The PDK used here is IHP SG13G2 with a modified .lib file: the timing, capacitance and power values were changed, while the .lef, .gds and wire RC files are unchanged. All results below are for the modified .lib, and differ from what the original PDK gives.

--- src/rtl/updown_counter_param.sv ---
// Bounded up/down counter over [MIN_VAL..MAX_VAL] with a runtime step, wrap or saturate
// handling at the bounds, synchronous clamped load, and one-cycle wrap/sat event pulses.
module updown_counter_param #(
   parameter int WIDTH     = 8,
   parameter int MIN_VAL   = 0,
   parameter int MAX_VAL   = 2**WIDTH-1,
   parameter int RESET_VAL = MIN_VAL
) (
   input  logic             clock,
   input  logic             clear,
   input  logic             load,
   input  logic [WIDTH-1:0] loadValue,
   input  logic             countEnabler,
   input  logic             incOrDec,
   input  logic             satMode,
   input  logic [WIDTH-1:0] step,
   output logic [WIDTH-1:0] count,
   output logic             wrap,
   output logic             sat,
   output logic             atMax,
   output logic             atMin
);

   // Two guard bits: one for SPAN = 2**WIDTH and count+step, one for the sign of count-step.
   localparam int XW = WIDTH + 2;
   localparam logic signed [XW-1:0] MIN_X  = XW'(MIN_VAL);
   localparam logic signed [XW-1:0] MAX_X  = XW'(MAX_VAL);
   localparam logic signed [XW-1:0] SPAN_X = MAX_X - MIN_X + XW'(1);
   localparam logic [WIDTH-1:0]     MIN_N  = WIDTH'(MIN_VAL);
   localparam logic [WIDTH-1:0]     MAX_N  = WIDTH'(MAX_VAL);
   localparam logic [WIDTH-1:0]     RST_N  = WIDTH'(RESET_VAL);

   logic signed [XW-1:0] count_x;
   logic signed [XW-1:0] step_x;
   logic signed [XW-1:0] load_x;
   logic signed [XW-1:0] eff_step;
   logic signed [XW-1:0] up_t;
   logic signed [XW-1:0] dn_t;
   logic signed [XW-1:0] next_x;
   logic [WIDTH-1:0]     count_next;
   logic                 wrap_next;
   logic                 sat_next;
   logic                 unused_high;

   always_comb begin
      count_x    = {2'b00, count};
      step_x     = {2'b00, step};
      load_x     = {2'b00, loadValue};
      eff_step   = (step_x > SPAN_X) ? SPAN_X : step_x;
      up_t       = count_x + eff_step;
      dn_t       = count_x - eff_step;
      next_x     = count_x;
      wrap_next  = 1'b0;
      sat_next   = 1'b0;

      if (load) begin
         if (load_x < MIN_X)
            next_x = MIN_X;
         else if (load_x > MAX_X)
            next_x = MAX_X;
         else
            next_x = load_x;
      end else if (countEnabler) begin
         if (!incOrDec) begin
            if (up_t <= MAX_X) begin
               next_x = up_t;
            end else if (satMode) begin
               next_x   = MAX_X;
               sat_next = 1'b1;
            end else begin
               next_x    = up_t - SPAN_X;
               wrap_next = 1'b1;
            end
         end else begin
            if (dn_t >= MIN_X) begin
               next_x = dn_t;
            end else if (satMode) begin
               next_x   = MIN_X;
               sat_next = 1'b1;
            end else begin
               next_x    = dn_t + SPAN_X;
               wrap_next = 1'b1;
            end
         end
      end

      // Every branch above leaves next_x inside the range, so the guard bits are zero here.
      count_next = next_x[WIDTH-1:0];
   end

   assign unused_high = ^next_x[XW-1:WIDTH];

   always_ff @(posedge clock or posedge clear) begin
      if (clear) begin
         count <= RST_N;
         wrap  <= 1'b0;
         sat   <= 1'b0;
      end else begin
         count <= count_next;
         wrap  <= wrap_next;
         sat   <= sat_next;
      end
   end

   assign atMax = (count == MAX_N);
   assign atMin = (count == MIN_N);

endmodule
--- config.mk ---
export PLATFORM = ihp-sg13g2
export DESIGN_NAME = updown_counter_param
export DESIGN_NICKNAME = d
export VERILOG_FILES = /design/src/rtl/updown_counter_param.sv
export SDC_FILE = /design/constraint.sdc
export NUM_CORES = 1
export LEC_CHECK = 0
export BUFFER_PORTS_ARGS = -buffer_cell sg13g2_buf_1
export CELL_PAD_IN_SITES_DETAIL_PLACEMENT = 0
export CELL_PAD_IN_SITES_GLOBAL_PLACEMENT = 1
export CORE_UTILIZATION = 38
export DETAILED_ROUTE_END_ITERATION = 7
export LIB_FILES = /design/modified/sg13g2_stdcell_typ_1p20V_25C.lib
export PLACE_DENSITY_LB_ADDON = 0.05
export SLEW_MARGIN = 20
export SYNTH_ARGS = -nofsm -noshare
export SYNTH_HDL_FRONTEND = slang
export SYNTH_SLANG_ARGS = --single-unit
--- constraint.sdc ---
create_clock -name clock -period 1.1 [get_ports clock]
set_input_delay 0.055 -clock clock [delete_from_list [all_inputs] [get_ports clock]]
set_output_delay 0.055 -clock clock [all_outputs]
set_load 0.05 [all_outputs]
--- ihp-sg13g2_excerpts/config.mk ---
# Some lines of ihp-sg13g2/config.mk
# The design's config.mk overrides what is set with ?=.
export DONT_USE_CELLS += \
sg13g2_lgcp_1 \
sg13g2_sighold \
sg13g2_slgcp_1 \
sg13g2_dfrbp_2
export CORE_MARGIN ?= 17.5
export PLACE_DENSITY ?= 0.65
export MIN_ROUTING_LAYER    ?= Metal2
export MAX_ROUTING_LAYER    ?= Metal5
--- ihp-sg13g2_excerpts/tech.lef ---
# Some lines of ihp-sg13g2/lef/sg13g2_tech.lef
LAYER Metal2
  TYPE ROUTING ;
  DIRECTION VERTICAL ;
  PITCH 0.48 ;
  WIDTH 0.20 ;
END Metal2
LAYER Metal3
  TYPE ROUTING ;
  DIRECTION HORIZONTAL ;
  PITCH 0.42 ;
  WIDTH 0.20 ;
END Metal3
LAYER Metal4
  TYPE ROUTING ;
  DIRECTION VERTICAL ;
  PITCH 0.48 ;
  WIDTH 0.20 ;
END Metal4
LAYER Metal5
  TYPE ROUTING ;
  DIRECTION HORIZONTAL ;
  PITCH 0.42 ;
  WIDTH 0.20 ;
END Metal5
# Some lines of ihp-sg13g2/lef/sg13g2_stdcell.lef
SITE CoreSite
  CLASS CORE ;
  SIZE 0.48 BY 3.78 ;
END CoreSite
--- ihp-sg13g2_excerpts/setRC.tcl ---
# Some lines of ihp-sg13g2/setRC.tcl
# kohm/um and pF/um, for estimates until the routed wires are extracted.
set_layer_rc -layer Metal2 -resistance 2.53519E-03 -capacitance 1.69121E-04
set_layer_rc -layer Metal3 -resistance 1.54329E-03 -capacitance 1.82832E-04
set_layer_rc -layer Metal4 -resistance 6.31424E-04 -capacitance 1.66454E-04
set_layer_rc -layer Metal5 -resistance 6.84051E-04 -capacitance 8.57431E-05
set_wire_rc -signal -resistance 2.07259E-03 -capacitance 1.73072E-04
set_wire_rc -clock -resistance 2.48603E-03 -capacitance 1.44812E-04
--- ihp-sg13g2_excerpts/modified/cells.lib ---
/* modified .lib (not the original values) */
/* An excerpt, not the whole library; the values are the modified ones that the flow read. It holds,
   for a selection of cell families, the type with the most total area after synthesis (run 1). Some
   cells of the worst setup path after layout (run 1) are included. Delay tables are given for some
   arcs of that path, cut to the rows and columns near its slews and loads. Of an arc's conditions,
   only those that set its delay on the path are kept. Further tables are examples, with their first
   few index points only. Other cells, attributes and tables are omitted. */
/* /design/modified/sg13g2_stdcell_typ_1p20V_25C.lib (modified) */
library (sg13g2_stdcell_typ_1p20V_25C) {
  delay_model : table_lookup;
  capacitive_load_unit (1,pf);
  leakage_power_unit : "1pW";
  time_unit : "1ns";
  voltage_unit : "1V";
  nom_voltage : 1.2;
  power_lut_template (POWER_7x7ds1) {
    variable_1 : input_transition_time;
    variable_2 : total_output_net_capacitance;
  }
  lu_table_template (TIMING_DELAY_7x7ds1) {
    variable_1 : input_net_transition;
    variable_2 : total_output_net_capacitance;
  }
  power_lut_template (passive_POWER_7x1ds1) {
    variable_1 : input_transition_time;
  }
  cell (sg13g2_a21oi_1) {
    area : 9.072;
    cell_leakage_power : 76.6996;
    pin (Y) {
      direction : "output";
      function : "!((A1*A2)+B1)";
      max_capacitance : 0.3;
    }
    pin (A1) {
      direction : "input";
      capacitance : 0.00319476;
      rise_capacitance : 0.00316508;
      fall_capacitance : 0.00322444;
    }
    pin (A2) {
      direction : "input";
      capacitance : 0.00323246;
      rise_capacitance : 0.00328157;
      fall_capacitance : 0.00318335;
    }
    pin (B1) {
      direction : "input";
      capacitance : 0.00305099;
      rise_capacitance : 0.00312573;
      fall_capacitance : 0.00297626;
    }
  }
  cell (sg13g2_a221oi_1) {
    area : 14.5152;
    pin (Y) {
      direction : "output";
      function : "!((A1*A2)+(B1*B2)+C1)";
      max_capacitance : 0.3;
      timing () {
        related_pin : "C1";
        timing_sense : negative_unate;
        timing_type : combinational;
        when : "(!A1 * !A2 * B1 * !B2)";
        cell_rise (TIMING_DELAY_7x7ds1) {
          index_1 ("0.0186, 0.0966");
          index_2 ("0.001, 0.0234");
          values ( \
            "0.0529268, 0.19826", \
            "0.0776331, 0.226357" \
          );
        }
      }
    }
    pin (A1) {
      direction : "input";
      capacitance : 0.00314454;
      rise_capacitance : 0.00311773;
      fall_capacitance : 0.00317136;
    }
    pin (A2) {
      direction : "input";
      capacitance : 0.00318262;
      rise_capacitance : 0.00323381;
      fall_capacitance : 0.00313144;
    }
    pin (B1) {
      direction : "input";
      capacitance : 0.0031;
      rise_capacitance : 0.00309118;
      fall_capacitance : 0.00310882;
    }
    pin (B2) {
      direction : "input";
      capacitance : 0.00320183;
      rise_capacitance : 0.00327036;
      fall_capacitance : 0.0031333;
    }
    pin (C1) {
      direction : "input";
      capacitance : 0.00302725;
      rise_capacitance : 0.00310937;
      fall_capacitance : 0.00294514;
    }
  }
  cell (sg13g2_and2_1) {
    area : 9.072;
    cell_leakage_power : 100.455;
    pin (X) {
      direction : "output";
      function : "(A*B)";
      max_capacitance : 0.3;
      timing () {
        related_pin : "A";
        timing_sense : positive_unate;
        timing_type : combinational;
        cell_rise (TIMING_DELAY_7x7ds1) {
          index_1 ("0.0186, 0.0966");
          index_2 ("0.001, 0.0234");
          values ( \
            "0.0603307, 0.122925", \
            "0.0896234, 0.153103" \
          );
        }
      }
    }
    pin (A) {
      direction : "input";
      capacitance : 0.00175437;
      rise_capacitance : 0.00175562;
      fall_capacitance : 0.00175311;
    }
    pin (B) {
      direction : "input";
      capacitance : 0.00174992;
      rise_capacitance : 0.00178675;
      fall_capacitance : 0.00171309;
    }
  }
  cell (sg13g2_buf_2) {
    area : 9.072;
    pin (X) {
      direction : "output";
      function : "A";
      max_capacitance : 0.6;
      timing () {
        related_pin : "A";
        timing_sense : positive_unate;
        timing_type : combinational;
        cell_fall (TIMING_DELAY_7x7ds1) {
          index_1 ("0.0186, 0.0966");
          index_2 ("0.001, 0.0468");
          values ( \
            "0.0579953, 0.11644", \
            "0.0924623, 0.152142" \
          );
        }
      }
    }
    pin (A) {
      direction : "input";
      capacitance : 0.00191206;
      rise_capacitance : 0.00194399;
      fall_capacitance : 0.00188013;
    }
  }
  cell (sg13g2_buf_8) {
    area : 23.5872;
    cell_leakage_power : 554.152;
    pin (X) {
      direction : "output";
      function : "A";
      max_capacitance : 2.4;
      internal_power () {
        related_pin : "A";
        rise_power (POWER_7x7ds1) {
          index_1 ("0.0186, 0.0966, 0.174");
          index_2 ("0.001, 0.1872");
          values ( \
            "0.0383822, 0.042772", \
            "0.0376262, 0.0406637", \
            "0.0380986, 0.0400279" \
          );
        }
      }
    }
    pin (A) {
      direction : "input";
      capacitance : 0.00625302;
      rise_capacitance : 0.00635746;
      fall_capacitance : 0.00614859;
    }
  }
  cell (sg13g2_dfrbpq_1) {
    area : 48.9888;
    cell_leakage_power : 382.887;
    pin (Q) {
      direction : "output";
      function : "IQ";
      max_capacitance : 0.3;
    }
    pin (CLK) {
      direction : "input";
      capacitance : 0.00204956;
      rise_capacitance : 0.00219732;
      fall_capacitance : 0.00187718;
      internal_power () {
        rise_power (passive_POWER_7x1ds1) {
          index_1 ("0.0186, 0.0966");
          values ( \
            "0.0079537, 0.00767556" \
          );
        }
      }
    }
    pin (D) {
      direction : "input";
      capacitance : 0.00105052;
      rise_capacitance : 0.00104305;
      fall_capacitance : 0.00105799;
    }
    pin (RESET_B) {
      direction : "input";
      capacitance : 0.00376413;
      rise_capacitance : 0.00377148;
      fall_capacitance : 0.003758;
    }
    ff (IQ,IQN) {
      clear : "RESET_B'";
      clocked_on : "CLK";
      next_state : "D";
    }
  }
  cell (sg13g2_dfrbpq_2) {
    area : 50.8032;
    pin (Q) {
      direction : "output";
      function : "IQ";
      max_capacitance : 0.6;
      timing () {
        related_pin : "CLK";
        timing_sense : non_unate;
        timing_type : rising_edge;
        cell_fall (TIMING_DELAY_7x7ds1) {
          index_1 ("0.0186, 0.0966, 0.174");
          index_2 ("0.001, 0.0468, 0.078");
          values ( \
            "0.141777, 0.194794, 0.224594", \
            "0.173717, 0.226673, 0.256505", \
            "0.195235, 0.248186, 0.278022" \
          );
        }
      }
    }
    pin (CLK) {
      direction : "input";
      capacitance : 0.0020565;
      rise_capacitance : 0.00220451;
      fall_capacitance : 0.00188383;
    }
    pin (D) {
      direction : "input";
      capacitance : 0.00105323;
      rise_capacitance : 0.00104586;
      fall_capacitance : 0.0010606;
    }
    pin (RESET_B) {
      direction : "input";
      capacitance : 0.00379673;
      rise_capacitance : 0.0038044;
      fall_capacitance : 0.00379035;
    }
    ff (IQ,IQN) {
      clear : "RESET_B'";
      clocked_on : "CLK";
      next_state : "D";
    }
  }
  cell (sg13g2_inv_1) {
    area : 5.4432;
    cell_leakage_power : 58.593;
    pin (Y) {
      direction : "output";
      function : "!(A)";
      max_capacitance : 0.3;
      timing () {
        related_pin : "A";
        timing_sense : negative_unate;
        timing_type : combinational;
        cell_rise (TIMING_DELAY_7x7ds1) {
          index_1 ("0.0186, 0.0966, 0.174");
          index_2 ("0.001, 0.0234");
          values ( \
            "0.0141896, 0.0585789", \
            "0.027485, 0.0878915", \
            "0.0341269, 0.111111" \
          );
        }
      }
    }
    pin (A) {
      direction : "input";
      capacitance : 0.00200722;
      rise_capacitance : 0.00204344;
      fall_capacitance : 0.001971;
    }
  }
  cell (sg13g2_mux2_1) {
    area : 18.144;
    cell_leakage_power : 216.778;
    pin (X) {
      direction : "output";
      function : "(!S*A0)+(S*A1)";
      max_capacitance : 0.3;
      timing () {
        related_pin : "A0";
        timing_sense : positive_unate;
        timing_type : combinational;
        cell_rise (TIMING_DELAY_7x7ds1) {
          index_1 ("0.0186, 0.0966");
          index_2 ("0.001, 0.0234");
          values ( \
            "0.0528785, 0.100146", \
            "0.0766482, 0.124138" \
          );
        }
      }
    }
    pin (A0) {
      direction : "input";
      capacitance : 0.00291958;
      rise_capacitance : 0.00296416;
      fall_capacitance : 0.00287498;
    }
    pin (A1) {
      direction : "input";
      capacitance : 0.00302884;
      rise_capacitance : 0.00307325;
      fall_capacitance : 0.00298444;
    }
    pin (S) {
      direction : "input";
      capacitance : 0.00530283;
      rise_capacitance : 0.00535142;
      fall_capacitance : 0.00525423;
    }
  }
  cell (sg13g2_nand2_1) {
    area : 7.2576;
    cell_leakage_power : 114.556;
    pin (Y) {
      direction : "output";
      function : "!(A*B)";
      max_capacitance : 0.3;
    }
    pin (A) {
      direction : "input";
      capacitance : 0.0026262;
      rise_capacitance : 0.00266415;
      fall_capacitance : 0.00258824;
    }
    pin (B) {
      direction : "input";
      capacitance : 0.00271009;
      rise_capacitance : 0.00281739;
      fall_capacitance : 0.00260278;
    }
  }
  cell (sg13g2_nand3_1) {
    area : 9.072;
    pin (Y) {
      direction : "output";
      function : "!(A*B*C)";
      max_capacitance : 0.3;
      timing () {
        related_pin : "B";
        timing_sense : negative_unate;
        timing_type : combinational;
        cell_fall (TIMING_DELAY_7x7ds1) {
          index_1 ("0.0186, 0.0966");
          index_2 ("0.001, 0.0234");
          values ( \
            "0.0543811, 0.192416", \
            "0.0808869, 0.227526" \
          );
        }
      }
    }
    pin (A) {
      direction : "input";
      capacitance : 0.00262059;
      rise_capacitance : 0.00265332;
      fall_capacitance : 0.00258786;
    }
    pin (B) {
      direction : "input";
      capacitance : 0.00273864;
      rise_capacitance : 0.00283457;
      fall_capacitance : 0.0026427;
    }
    pin (C) {
      direction : "input";
      capacitance : 0.00271104;
      rise_capacitance : 0.00282123;
      fall_capacitance : 0.00260086;
    }
  }
  cell (sg13g2_nor2_1) {
    area : 7.2576;
    cell_leakage_power : 102.825;
    pin (Y) {
      direction : "output";
      function : "!(A+B)";
      max_capacitance : 0.3;
      internal_power () {
        related_pin : "B";
        rise_power (POWER_7x7ds1) {
          index_1 ("0.0186, 0.0966, 0.174");
          index_2 ("0.001, 0.0234, 0.039");
          values ( \
            "0.00225438, 0.00267604, 0.00267857", \
            "0.00217019, 0.00242041, 0.00245625", \
            "0.00232571, 0.00239808, 0.0024173" \
          );
        }
      }
    }
    pin (A) {
      direction : "input";
      capacitance : 0.00301027;
      rise_capacitance : 0.00298206;
      fall_capacitance : 0.00303849;
    }
    pin (B) {
      direction : "input";
      capacitance : 0.00288987;
      rise_capacitance : 0.00296284;
      fall_capacitance : 0.00281689;
    }
  }
  cell (sg13g2_nor3_1) {
    area : 9.072;
    pin (Y) {
      direction : "output";
      function : "!(A+B+C)";
      max_capacitance : 0.3;
      timing () {
        related_pin : "C";
        timing_sense : negative_unate;
        timing_type : combinational;
        cell_fall (TIMING_DELAY_7x7ds1) {
          index_1 ("0.0966, 0.174, 0.3294");
          index_2 ("0.001, 0.0234");
          values ( \
            "0.0374645, 0.09436", \
            "0.0472501, 0.121492", \
            "0.0594067, 0.161871" \
          );
        }
      }
    }
    pin (A) {
      direction : "input";
      capacitance : 0.00298087;
      rise_capacitance : 0.00294043;
      fall_capacitance : 0.0030213;
    }
    pin (B) {
      direction : "input";
      capacitance : 0.00299204;
      rise_capacitance : 0.00298252;
      fall_capacitance : 0.00300156;
    }
    pin (C) {
      direction : "input";
      capacitance : 0.00286977;
      rise_capacitance : 0.00294642;
      fall_capacitance : 0.00279313;
    }
  }
  cell (sg13g2_o21ai_1) {
    area : 9.072;
    cell_leakage_power : 120.308;
    pin (Y) {
      direction : "output";
      function : "!((A1+A2)*B1)";
      max_capacitance : 0.3;
      timing () {
        related_pin : "A1";
        timing_sense : negative_unate;
        timing_type : combinational;
        cell_fall (TIMING_DELAY_7x7ds1) {
          index_1 ("0.0186, 0.0966, 0.174");
          index_2 ("0.001, 0.0234");
          values ( \
            "0.0417084, 0.127246", \
            "0.065891, 0.158899", \
            "0.0808974, 0.185668" \
          );
        }
      }
    }
    pin (A1) {
      direction : "input";
      capacitance : 0.00310183;
      rise_capacitance : 0.00318705;
      fall_capacitance : 0.00301661;
    }
    pin (A2) {
      direction : "input";
      capacitance : 0.00307335;
      rise_capacitance : 0.00324534;
      fall_capacitance : 0.00290137;
    }
    pin (B1) {
      direction : "input";
      capacitance : 0.00295286;
      rise_capacitance : 0.00303565;
      fall_capacitance : 0.00287007;
    }
  }
  cell (sg13g2_or3_1) {
    area : 12.7008;
    cell_leakage_power : 84.1269;
    pin (X) {
      direction : "output";
      function : "(A+B+C)";
      max_capacitance : 0.3;
      timing () {
        related_pin : "A";
        timing_sense : positive_unate;
        timing_type : combinational;
        cell_rise (TIMING_DELAY_7x7ds1) {
          index_1 ("0.0186, 0.0966");
          index_2 ("0.001, 0.0234");
          values ( \
            "0.0438984, 0.089894", \
            "0.0717006, 0.117964" \
          );
        }
      }
    }
    pin (A) {
      direction : "input";
      capacitance : 0.00272394;
      rise_capacitance : 0.00273505;
      fall_capacitance : 0.00271284;
    }
    pin (B) {
      direction : "input";
      capacitance : 0.00265401;
      rise_capacitance : 0.0026926;
      fall_capacitance : 0.00261542;
    }
    pin (C) {
      direction : "input";
      capacitance : 0.00252323;
      rise_capacitance : 0.00262436;
      fall_capacitance : 0.00242212;
    }
  }
  cell (sg13g2_xnor2_1) {
    area : 14.5152;
    cell_leakage_power : 220.087;
    pin (Y) {
      direction : "output";
      function : "!(A^B)";
      max_capacitance : 0.3;
      timing () {
        related_pin : "A";
        timing_sense : non_unate;
        timing_type : combinational;
        cell_rise (TIMING_DELAY_7x7ds1) {
          index_1 ("0.0186, 0.0966");
          index_2 ("0.001, 0.0234, 0.039");
          values ( \
            "0.0337256, 0.115577, 0.171335", \
            "0.0508014, 0.135521, 0.191505" \
          );
        }
      }
    }
    pin (A) {
      direction : "input";
      capacitance : 0.0047223;
      rise_capacitance : 0.00475018;
      fall_capacitance : 0.00469442;
    }
    pin (B) {
      direction : "input";
      capacitance : 0.00427418;
      rise_capacitance : 0.00429207;
      fall_capacitance : 0.00425629;
    }
  }
}
The following results are with the modified .lib, not the original.
-- Yosys cells after proc, flatten, opt, wreduce, memory -nomap -nowiden
Cells that the tools add are included.
- register bits after elaboration: 10
- input port bits: 22
- output and inout bits: 12
- add/sub/neg operators: 4
- $lt $le $gt $ge: 2
- eq/ne operators: 1
- multiplexer cells: 19
- reduce and logical (&&, ||, !) cells: 2
- operators by type and width (kind ; number):
    $mux W8 ; 7
    $mux W1 ; 12
    $add A8 B8 Y9 ; 1
    $ge A9 B1 Y1 const B ; 1
    $le A9 B8 Y1 const B ; 1
    $sub A8 B8 Y9 ; 1
    $add A8 B1 Y8 const B ; 1
    $eq A8 B8 Y1 const B ; 1
    $logic_not A8 Y1 ; 1
    $sub A8 B1 Y8 const B ; 1
    $reduce_bool A2 Y1 ; 1

-- Logic depth before layout (Yosys ltp)
Gate-level depths: netlist (run 1).
- depth in word-level cells: 7
- gate-level depth with buffers: 9
- gate-level depth less buffers: 8

-- Worst setup path after synthesis (run 1)
Ideal clock, no wire load.
- path type: register to register
- start: reg count[0]
- end: reg count[0]
- library setup time: 0.102 ns
- data arrival time: 1.196 ns
- data required time: 0.998 ns
- slack: -0.198 ns
- cell stages (with the launch flop): 10
- path buffers: 1
- clock period less this slack: 1.298 ns
- cell sequence: dfrbpq_1 -> buf_8 -> nand2b_1 -> o21ai_1 -> a221oi_1 -> a21o_1 -> a221oi_1 -> nand2_2 -> a22oi_1 -> o21ai_1
- longest elaborated chain between the ends: 7
- elaborated cells on any way between the ends: 13
- classes of those cells: 4 x add/sub; 2 x order compare; 7 x mux
- RTL lines (item ; line ; RTL):
    from (decl) ; 17 ; output logic [WIDTH-1:0] count,
    from (signal assigned) ; 99 ; count <= count_next;
    $add A8 B8 Y9 or $sub A8 B8 Y9 (tied branches) ; 50, 51 ;
    $sub A8 B1 Y8 or $add A8 B1 Y8 (tied branches) ; 71, 81 ;
    $mux W8 (on tied branches) ; 67, 77 ;
    $mux W8 (on tied branches) ; 65, 75 ;
    $mux W8 * ; 64 ; if (!incOrDec) begin
    $mux W8 * ; 63 ; end else if (countEnabler) begin
    $mux W8 * ; 56 ; if (load) begin
Every way passes the cells marked *; elsewhere a longest branch is shown, timed or not. The select of a mux whose other input is x is not followed.
A chain may end at the register's enable or synchronous reset.

-- Worst setup path after layout (run 1)
- start: reg count[1]
- end: reg count[6]
Same word-level chain as after synthesis.

-- Use of the excerpt's cells after synthesis (run 1)
- instances and area (cell type ; number ; area of all instances (µm²)):
    dfrbpq_1 ; 10 ; 489.9
    buf_8 ; 9 ; 212.3
    nor2_1 ; 23 ; 166.9
    o21ai_1 ; 18 ; 163.3
    a21oi_1 ; 15 ; 136.1
    nor3_1 ; 15 ; 136.1
    nand2_1 ; 18 ; 130.6
    a221oi_1 ; 8 ; 116.1
    xnor2_1 ; 8 ; 116.1
    inv_1 ; 14 ; 76.2
    mux2_1 ; 3 ; 54.4
    and2_1 ; 4 ; 36.3
    nand3_1 ; 3 ; 27.2
    or3_1 ; 1 ; 12.7
    buf_2 ; 1 ; 9.1
    types not in the excerpt (17) ; 55 ; 609.4
    all cells ; 205 ; 2492.7

-- Worst setup path after layout (run 1), arc by arc
With extracted wires. A load is pins plus wire; the timer also models wire resistance, so a delay can differ from the table's value at that load.
- path type: register to register
- launch clock arrival: 0.1579 ns
- arc by arc (cell type ; arc ; edge in and out ; wire delay to the input (ns) ; input transition (ns) ; fanout ; load (pF) ; cell delay (ns)):
    dfrbpq_2 ; CLK -> Q ; rise -> fall ; 0.0000 ; 0.0394 ; 4 ; 0.0198 ; 0.1719
    buf_1 ; A -> X ; fall -> fall ; 0.0003 ; 0.0366 ; 1 ; 0.0046 ; 0.0658
    a22oi_1 ; A2 -> Y ; fall -> rise ; 0.0000 ; 0.0234 ; 2 ; 0.0113 ; 0.1075
    nor2_2 ; B -> Y ; rise -> fall ; 0.0002 ; 0.1135 ; 2 ; 0.0163 ; 0.0600
    a21oi_2 ; A1 -> Y ; fall -> rise ; 0.0003 ; 0.0409 ; 1 ; 0.0056 ; 0.0552
    nand3_1 ; B -> Y ; rise -> fall ; 0.0001 ; 0.0444 ; 2 ; 0.0110 ; 0.1262
    a221oi_1 ; B2 -> Y ; fall -> rise ; 0.0002 ; 0.1162 ; 1 ; 0.0042 ; 0.1484
    buf_2 ; A -> X ; rise -> rise ; 0.0000 ; 0.1088 ; 2 ; 0.0113 ; 0.1076
    o21ai_1 ; A1 -> Y ; rise -> fall ; 0.0002 ; 0.0352 ; 1 ; 0.0024 ; 0.0523
    buf_2 ; A -> X ; fall -> fall ; 0.0000 ; 0.0516 ; 5 ; 0.0174 ; 0.0936
    buf_1 ; A -> X ; fall -> fall ; 0.0002 ; 0.0372 ; 1 ; 0.0056 ; 0.0683
    a221oi_1 ; C1 -> Y ; fall -> rise ; 0.0000 ; 0.0259 ; 1 ; 0.0040 ; 0.0750
    nor3_1 ; C -> Y ; rise -> fall ; 0.0000 ; 0.1031 ; 1 ; 0.0020 ; 0.0410
- data arrival time: 1.3322 ns
- data required time: 1.1614 ns
- slack: -0.1708 ns

The following results are with the modified .lib, not the original.
==> flow_summary_export.csv, run 1 <==
group,metric,value,unit
status,status,"complete, but fails checks",
status,violations,"negative setup slack",
synth,postSynthAreaPerCell,12.16,sq um
worst_setup_path,reg2reg_depth,12,
timing,fmax,0.7869,GHz
worst_setup_path,critPathMaxFanout,5,
global_route,grt_pass1_wl,10380,um
clocking,cts-htree-levels,1,
worst_setup_path,worstPathRequired,1.16,ns
timing,worstMarginPinSlew,0.2149,ns
synth,syn_area,0.002493,sq mm
timing,post-route-min-period,1.271,ns
clocking,clk_pin_slew,0.04,ns
drt,drt_wl_total,6769,um
global_route,antenna_found_initial,0,
synth,synth_ff_type,"dfrbpq_1",
worst_setup_path,critical_path_class,"flop to flop",
power_and_ir_drop,vdd_drop_max,5.452,mV
clocking,clk_path_buf_depth,2,
finish,final_nets,326,
placed_design,portBuffers,33,
die,fp.dieW,116.0,um
timing,setup_slack,-0.1708,ns
worst_setup_path,r2r_start,"count[1]",
die,ios,34,
synth,synth_cell_types,32,
finish,n_antenna_cell,0,
timing,fin_tns_setup,-1.457,ns
synth,netlist_instances,205,
die,die_h,116.0,um
clocking,cts_tree,"built",
die,start_util,38.95,%
global_route,grt_pass1_vias,1697,
worst_setup_path,crit_arrival,1.33,ns
placed_design,gp_congestion,0.4841,
finish,area_growth_syn_to_layout,27.51,%
placed_design,hpwlAfterDp,5332,um
synth,ys_ff_latch,10,
worst_setup_path,reg2reg_to,"count[6]",
die,rows,21,
timing,drv_slew,0,
timing,whs,0.04208,ns
min_path,min_path_cells,3,
power_and_ir_drop,p_leak,271.5,nW
clocking,insertion_delay,0.16,ns
power_and_ir_drop,pwr_density_cell,479.7,mW/mm^2
global_route,grt_max_degree,9,
drt,wl_metal3,3110,um
run,max_cap_violations,0,
die,dieArea,0.01345,sq mm
timing,rsz0062_at_grt,"yes",
drt,dr_wl_metal4,174,um
clocking,cts_root_buffer,"buf_4",
drt,wl_per_cell,22.34,um
synth,syn_nets,227,
worst_setup_path,r2r_setup_slack,-0.17,ns
die,tap-cell-count,0,
timing,finClkSkew,0.002701,ns
drt,drcViolationCount,0,
min_path,hp-class,"input port to flop",
global_route,track_usage,6.664,%
timing,setup_viol,10,
clocking,cts_sinks,10,
clocking,holdBufCountCts,0,
min_path,worstHoldStart,"loadValue[2]",
worst_setup_path,end_kind,"flop",
clocking,numCtsBuffers,3,
worst_setup_path,cp-start-kind,"flop",
timing,hold_viol_final,0,
synth,yosysSeqAreaShare,19.65,%
drt,drtPass1Iterations,4,
finish,drive_above_1_share,12.21,%
placed_design,pre_cts_ws,-0.1122,ns
drt,metal2_length,3481,um
timing,slew_headroom,91.43,%
drt,vias,1761,
power_and_ir_drop,finalPower,1.525,mW
drt,vias_per_cell,5.812,
global_route,gr-total-overflow,0,
min_path,hold_end,"count[2]",
timing,drv_fanout,0,
drt,drt_first_iter_violations,163,
drt,ant_nets,0,
die,core_area,0.006401,sq mm
synth,yosysWarnings,1,
timing,period_share,115.5,%
==> worst max-delay path, stage by stage (launching register included) <==
cell and delay [ns]:
dfrbpq_2 0.17, buf_1 0.07, a22oi_1 0.11, nor2_2 0.06
a21oi_2 0.06, nand3_1 0.13, a221oi_1 0.15, buf_2 0.11
o21ai_1 0.05, buf_2 0.09, buf_1 0.07, a221oi_1 0.07
nor3_1 0.04
==> through the flow <==
stage                     cell area, sq um  instances  util [%]
final                                 3179        303     49.66
after global routing                  3179        303     49.66
after CTS                             3068        294     47.93
after detailed placement              2859        275     44.67
after global placement                2859        275     44.67
after floorplan                       2504        205         -
==> layout make-up <==
| type | instances | area, sq um |
|---|---|---|
| Inverter | 15 | 83.46 |
| Timing Repair Buffer | 109 | 847.3 |
| Clock buffer | 4 | 50.80 |
| Multi-Input combinational cell | 165 | 1696 |
| Sequential cell | 10 | 500.8 |
| Fill cell | 431 | 3222 |
==> synth_stat cells (2+ instances only) <==
cell / number / area (sq um)
a21oi_1: 15 / 136.1
xor2_1: 6 / 87.09
a221oi_1: 8 / 116.1
buf_1: 3 / 21.77
buf_8: 9 / 212.3
mux2_1: 3 / 54.43
nor4_1: 6 / 65.32
xnor2_1: 8 / 116.1
nor2b_1: 10 / 90.72
and2_1: 4 / 36.29
a22oi_1: 7 / 75.94
nor2_1: 23 / 166.9
o21ai_1: 18 / 163.3
nand3_1: 3 / 27.22
nor3_1: 15 / 136.1
buf_4: 2 / 29.03
inv_1: 14 / 76.20
dfrbpq_1: 10 / 489.9
and4_1: 2 / 29.03
nand4_1: 3 / 32.66
nand2_1: 18 / 130.6
nand2b_1: 4 / 36.29
a21o_1: 5 / 63.50
==> where the power goes <==
group	internal [mW]	switching, mW	total [mW]
sequential	0.402	0.0393	0.441
clock	0.115	0.0791	0.194
combinational	0.379	0.511	0.890
==> worst max path at each step <==
stage	start	end	slack (ns)	cells after the start
detailed placement	count[1]	count[7]	-0.11	10
floorplan	count[0]	count[0]	-0.14	9
finish	count[1]	count[6]	-0.17	12
global route	count[1]	count[6]	-0.28	12
CTS	count[1]	count[4]	-0.08	13
global placement	count[1]	count[0]	-0.06	10
==> cell usage in the layout (no fill, tap or decap), types with 3 or more instances in the layout <==
master,n
a21o_1,5
a21oi_1,12
a21oi_2,4
a221oi_1,8
a22oi_1,7
and2_1,4
buf_1,95
buf_2,13
buf_4,3
dfrbpq_1,4
dfrbpq_2,6
inv_1,14
mux2_1,3
nand2_1,18
nand2b_1,4
nand3_1,3
nand4_1,3
nor2_1,20
nor2_2,4
nor2b_1,9
nor3_1,14
nor4_1,5
o21ai_1,18
xnor2_1,8
xor2_1,6
==> registers in the layout, indices dropped and copies added, names as in the netlist <==
name and flops:
wrap 1, count 8, sat 1
==> cells by family (layout without fill, tap and decap cells) <==
logic type                count (synthesis)  in the layout  synth area share [%]
AOI/OAI and AO/OA                        54             54                 22.84
xor gates and xnor gates                 14             14                 8.152
buffers and inverters                    30            128                 14.27
DFF                                      10             10                 19.65
muxes                                     3              3                 2.184
and+or+nand+nor                          94             94                 32.90
==> metal layers <==
layer   vias to the layer above  part of all wire [%]  track usage (%)
Metal5                        -                 0.030                0
Metal4                        2                   2.6                0
Metal3                       42                    46            10.57
Metal2                      800                    51            16.89
Metal1                      917                     -                -
==> timing repair <==
item	CTS	global route
gates resized for setup	8	9
pin swaps	11	13
setup endpoints to repair	10	10
setup buffers	15	10
(Power assumes the default switching activity.)
==> run 2: changes to the inputs <==
- GPL_TIMING_DRIVEN: default -> 0
The following results are with the modified .lib, not the original.
==> run 2 against run 1 <==
Net effect:
- the flow still finishes with violations (negative setup slack)
- utilization up 1.3 points
- design area up 2.7%
- critical path type unchanged
- first-iteration DRC count down 51%
- worst hold slack better by 0.0043 ns
- non-clock buffer count down 15
- highest routed layer is now Metal4
- routed wire length down 10%
- register-to-register slack about the same
==> flow_summary_export.csv, run 2 (same netlist as run 1, synthesis figures left out) <==
group,metric,value,unit
status,status,"complete, but fails checks",
status,violations,"negative setup slack",
worst_setup_path,critPathMaxFanout,5,
worst_setup_path,critical_path_class,"flop to flop",
drt,wl_per_cell,21.16,um
finish,filler_cell_count,421,
worst_setup_path,crit_top_cell,"buf_1",
placed_design,hpwlAfterDp,4802,um
drt,drt_wl_total,6094,um
global_route,track_usage,6.288,%
finish,final_common_cell,"buf_1",
worst_setup_path,end_kind,"flop",
placed_design,pre_cts_ws,-0.5650,ns
worst_setup_path,worstPathRequired,1.15,ns
finish,drive_above_1_share,14.58,%
clocking,holdBufCountCts,0,
min_path,hp-class,"input port to flop",
global_route,grt_max_degree,9,
global_route,grt_pass1_vias,1722,
finish,area_growth_syn_to_layout,30.93,%
timing,drv_slew,0,
global_route,antenna_found_initial,0,
die,dieArea,0.01345,sq mm
worst_setup_path,crit_chain,"buf_8, a22oi_1, buf_1, buf_1, buf_1, buf_1, nor3_1, a21o_1, buf_2, o21ai_1, a22oi_1, xnor2_1, a21oi_1, nor3_1",
timing,fmax,0.7879,GHz
clocking,clk_pin_slew,0.03,ns
timing,worstMarginPinSlew,0.2099,ns
timing,period_share,115.4,%
clocking,cts-htree-levels,1,
worst_setup_path,crit_arrival,1.32,ns
die,ios,34,
finish,regMostFlops,"count",
finish,largest_register_ff_count,8,
timing,hold_viol_final,0,
drt,ant_nets,0,
timing,slew_headroom,91.63,%
clocking,clk_path_buf_depth,2,
timing,post-route-min-period,1.269,ns
power_and_ir_drop,finalPower,1.557,mW
placed_design,portBuffers,29,
finish,top_regs,"count (8), sat (1), wrap (1)",
drt,drtPass1Iterations,4,
worst_setup_path,cpPeakStageDelay,0.16,ns
timing,fin_tns_setup,-1.398,ns
drt,vias,1635,
power_and_ir_drop,p_leak,267.4,nW
finish,n_antenna_cell,0,
drt,vias_per_cell,5.677,
finish,final_nets,311,
finish,layout_common_cells,"79 x buf_1, 19 x nor2_1, 18 x o21ai_1",
clocking,cts_sinks,10,
clocking,insertion_delay,0.15,ns
clocking,numCtsBuffers,3,
timing,rsz0062_at_grt,"yes",
die,die_h,116.0,um
timing,setup_slack,-0.1691,ns
timing,setup_viol,10,
run,max_cap_violations,0,
worst_setup_path,critPathSlowestCell,"dfrbpq_2",
placed_design,gp_congestion,0.4854,
worst_setup_path,cp-start-kind,"flop",
global_route,gr-total-overflow,0,
die,fp.dieW,116.0,um
power_and_ir_drop,pwr_density_cell,476.9,mW/mm^2
die,core_area,0.006401,sq mm
die,rows,21,
timing,drv_fanout,0,
drt,drcViolationCount,0,
clocking,cts_root_buffer,"buf_4",
die,start_util,38.95,%
global_route,grt_pass1_wl,10040,um
drt,drt_first_iter_violations,80,
die,tap-cell-count,0,
clocking,cts_tree,"built",
timing,finClkSkew,0.0001228,ns
power_and_ir_drop,vdd_drop_max,3.002,mV
run 2: cell count changes in the layout (fill, tap and decap cells not counted), moves of 2 or more:
cell,previous run,this run
buf_1,95,79
buf_2,13,4
buf_16,0,2
buf_4,3,5
buf_8,2,8
run 2: cell type report:
class	instances	area [sq um]	area share, %
multi-input cells	165	1716	52.58
repair buffers	82	694.9	21.29
flip-flops and latches	10	500.8	15.34
plain buffers	12	215.9	6.615
inverters	15	85.28	2.613
clock buffers	4	50.80	1.556
run 2: metrics by stage:
step	hold WS (ns)	instance area [sq um]	cells	utilization (%)
after detailed placement	0.2064	2787	244	43.54
final	0.04642	3264	288	50.99
after CTS	0.04723	3237	286	50.57
after global placement	0.2026	2714	234	42.40
after floorplan	0.1365	2504	205	-
after global routing	0.04706	3264	288	50.99
run 2: worst paths after layout:
kind	from	endpoint	slack (ns)	cells after the start
setup / recovery	count[1]	count[4]	-0.17	14
hold / removal	loadValue[3]	count[3]	0.05	3
setup reg to reg	count[1]	count[4]	-0.17	14
hold reg to reg	count[3]	count[3]	0.34	2
max in group asynchronous	clear	count[1]	0.80	3
min in group asynchronous	clear	wrap	0.08	2
run 2: per-layer routing:
| metal | wire, um | up-vias | global-route usage (%) |
|---|---|---|---|
| Metal5 | 0 | - | 0 |
| Metal4 | 113 | 0 | 0 |
| Metal1 | - | 892 | - |
| Metal2 | 3192 | 720 | 16.02 |
| Metal3 | 2788 | 23 | 9.922 |
run 2: timing repair:
| action | CTS | global route |
|---|---|---|
| resized for setup | 19 | 9 |
| setup buffers | 39 | 9 |
| hold endpoints to repair | 0 | 0 |
| setup endpoints to repair | 10 | 10 |
| pin swaps | 21 | 20 |
run 2: worst max-delay path, delay by kind of cell (launching register included):
family | cells | cell delay (ns)
simple gates | 2 | 0.09
compound gates | 5 | 0.44
buf+inv | 6 | 0.42
xor+xnor | 1 | 0.06
flops | 1 | 0.16
run 2: power breakdown:
group,switching (mW),internal (mW),total [mW]
registers,0.0272,0.402,0.429
clock network,0.0652,0.114,0.180
logic,0.510,0.438,0.948
==> run 3: changes to the inputs <==
- ABC_AREA: default -> 1
- CORE_UTILIZATION: 38 -> 36
The following results are with the modified .lib, not the original.
==> run 3 against run 2 <==
Net effect:
- the run still ends with negative setup slack unresolved
- critical path depth up 4
- maximum frequency down 1.2%
- first-iteration DRC count down 13%
- highest routed layer unchanged
==> flow_summary_export.csv, run 3 <==
group,metric,value,unit
finish,area_growth_syn_to_layout,40.21,%
worst_setup_path,critPathSlowestCell,"dfrbpq_2",
finish,final_nets,305,
timing,hold_viol_final,0,
finish,largest_register_ff_count,8,
die,core_area,0.005447,sq mm
global_route,grt_use_metal3,7.771,%
power_and_ir_drop,vdd_drop_max,3.556,mV
die,rows,19,
worst_setup_path,reg2reg_to,"count[2]",
worst_setup_path,crit_chain,"buf_1, nand2_1, nor2b_2, buf_1, buf_1, buf_1, buf_1, buf_1, buf_1, buf_1, buf_1, buf_1, xnor2_1, nor3_2, nor2b_2, nand2_2, nand2_2, nand2_2",
worst_setup_path,cp-start-kind,"flop",
drt,metal2_length,3464,um
drt,drcViolationCount,0,
clocking,cts_root_buffer,"buf_4",
finish,n_antenna_cell,0,
drt,wl_per_cell,19.12,um
global_route,grt_pass1_vias,1396,
synth,postSynthAreaPerCell,11.37,sq um
timing,rsz0062_at_grt,"yes",
finish,regMostFlops,"count",
clocking,clk_path_buf_depth,2,
global_route,grt_max_degree,9,
drt,dr_wl_metal4,80,um
drt,drt_first_iter_violations,70,
worst_setup_path,critical_path_class,"flop to flop",
finish,layout_common_cells,"94 x buf_1, 25 x inv_1, 20 x nand2_1",
die,ios,34,
global_route,antenna_found_initial,0,
timing,drv_fanout,0,
finish,fin_cells,282,
drt,vias,1342,
timing,post-route-min-period,1.284,ns
min_path,worstHoldStart,"satMode",
timing,worstMarginPinSlew,0.2270,ns
worst_setup_path,end_kind,"flop",
global_route,globalRoutemetal4Util,0,%
synth,synth_top_area_share,23.30,%
min_path,hold_end,"wrap",
drt,ant_nets,0,
synth,synth_cell_types,24,
power_and_ir_drop,pwr_density_cell,520.8,mW/mm^2
timing,setup_viol,10,
global_route,busiest_layer,"Metal2",
worst_setup_path,critPathMaxFanout,5,
synth,synth_ff_type,"dfrbpq_1",
finish,top_regs,"count (8), sat (1), wrap (1)",
placed_design,portBuffers,32,
timing,slew_headroom,90.95,%
die,tap-cell-count,0,
worst_setup_path,crit_buf_inv,10,
synth,synth.area.top_cells,"dfrbpq_1 23%, nand2_1 11%, inv_1 6.5%",
finish,drive_above_1_share,22.34,%
timing,setup_slack,-0.1842,ns
die,die_h,111.4,um
synth,syn_area,0.002103,sq mm
synth,netlist_instances,185,
worst_setup_path,worstPathRequired,1.16,ns
synth,yosysMostFrequentCell,"nand2_1",
clocking,cts_sinks,10,
synth,synth_common_cells,"33 x nand2_1, 25 x inv_1, 18 x nor2_1, 15 x nor2b_1, 11 x nor3_1",
worst_setup_path,r2r_start,"count[1]",
run,max_cap_violations,0,
status,violations,"negative setup slack",
global_route,gr-total-overflow,0,
global_route,grt_pass1_wl,8481,um
clocking,cts-htree-levels,1,
global_route,grt.metal2_usage,17.89,%
worst_setup_path,cpPeakStageDelay,0.17,ns
power_and_ir_drop,p_leak,218.6,nW
clocking,holdBufCountCts,0,
min_path,min_path_cells,2,
synth,yosys.area.top_type,"dfrbpq_1",
clocking,insertion_delay,0.15,ns
placed_design,hpwlAfterDp,3850,um
die,fp.dieW,111.4,um
timing,finClkSkew,0.001542,ns
synth,yosysSeqAreaShare,23.30,%
clocking,numCtsBuffers,3,
drt,drt_wl_total,5392,um
worst_setup_path,crit_top_cell,"buf_1",
die,dieArea,0.01242,sq mm
placed_design,gp_congestion,0.4720,
worst_setup_path,reg2reg_depth,18,
drt,vias_per_cell,4.759,
power_and_ir_drop,finalPower,1.536,mW
drt,drtPass1Iterations,4,
timing,fmax,0.7787,GHz
synth,ys_ff_latch,10,
worst_setup_path,r2r_setup_slack,-0.18,ns
clocking,clk_pin_slew,0.04,ns
worst_setup_path,crit_arrival,1.34,ns
status,status,"complete, but fails checks",
synth,syn_nets,207,
timing,drv_slew,0,
synth,yosysWarnings,1,
min_path,hp-class,"input port to flop",
timing,period_share,116.7,%
worst_setup_path,crit_family,"buffers and inverters",
drt,wl_metal3,1848,um
finish,final_common_cell,"buf_1",
placed_design,dp.cells,221,
clocking,cts_tree,"built",
global_route,track_usage,6.078,%
die,start_util,38.61,%
finish,utilization,54.13,%
timing,whs,0.02654,ns
## run 3: cell count changes after synthesis, moves of 5 or more
cell | previous run | this run
nor2b_1 | 10 | 15
a21oi_1 | 15 | 8
a22oi_1 | 7 | 1
nor2b_2 | 0 | 9
inv_1 | 14 | 25
nor2_2 | 1 | 8
a221oi_1 | 8 | 0
o21ai_1 | 18 | 8
nand2_1 | 18 | 33
buf_8 | 9 | 3
nor2_1 | 23 | 18
a21o_1 | 5 | 0
## run 3: report_power, final
| group | total [mW] | internal (mW) | switching, mW |
|---|---|---|---|
| clock | 0.187 | 0.114 | 0.0724 |
| combinational | 0.895 | 0.417 | 0.478 |
| sequential | 0.453 | 0.404 | 0.0496 |
## run 3: layout make-up
cell class | count | area (sq um)
Clock buffer | 4 | 50.80
Buffer | 4 | 63.50
Inverter | 26 | 143.3
Sequential cell | 10 | 497.1
Fill cell | 353 | 2498
Multi-Input combinational cell | 144 | 1493
Timing Repair Buffer | 94 | 700.4
## run 3: repair_timing
action / in CTS / in global routing
setup endpoints to repair: 10 / 10
pin swaps: 17 / 17
resized for setup: 11 / 17
setup buffers: 54 / 8
## run 3: logic make-up (layout without fill, tap and decap cells)
group / after synthesis / after routing / share of synthesized area, %
AO/OA/AOI/OAI: 17 / 17 / 7.419
XOR/XNOR: 13 / 13 / 8.973
buffers and inverters: 31 / 128 / 10.96
flip-flops: 10 / 10 / 23.30
AND/OR/NAND/NOR: 114 / 114 / 49.35
## run 3: routing by layer
layer   vias up  part of all wire, %
Metal2      545                   64
Metal5        -                    0
Metal1      779                    -
Metal3       18                   34
Metal4        0                  1.5
## run 3: worst register-to-register path: cells and delay by family, from the launching register on
family / cells / stage delay, ns
buffers and inverters: 10 / 0.61
flip-flops: 1 / 0.17
XOR/XNOR: 1 / 0.07
AND/OR/NAND/NOR: 7 / 0.34
## run 3: worst max-delay path by stage
| stage | cells after the start | end | from |
|---|---|---|---|
| global route | 17 | count[2] | count[1] |
| detailed placement | 19 | count[2] | count[1] |
| finish | 18 | count[2] | count[1] |
| CTS | 20 | count[4] | count[1] |
| global placement | 19 | count[2] | count[1] |
| floorplan | 21 | count[4] | count[1] |
## run 3: per-stage QoR
step	setup slack, ns	TNS, ns	area [sq um]
after global routing	-0.3214	-2.493	2948
after global placement	-0.3054	-2.227	2346
final	-0.1842	-1.289	2948
after CTS	-0.1392	-1.082	2852
after floorplan	-0.1154	-0.8091	2114
after detailed placement	-0.3233	-2.442	2375
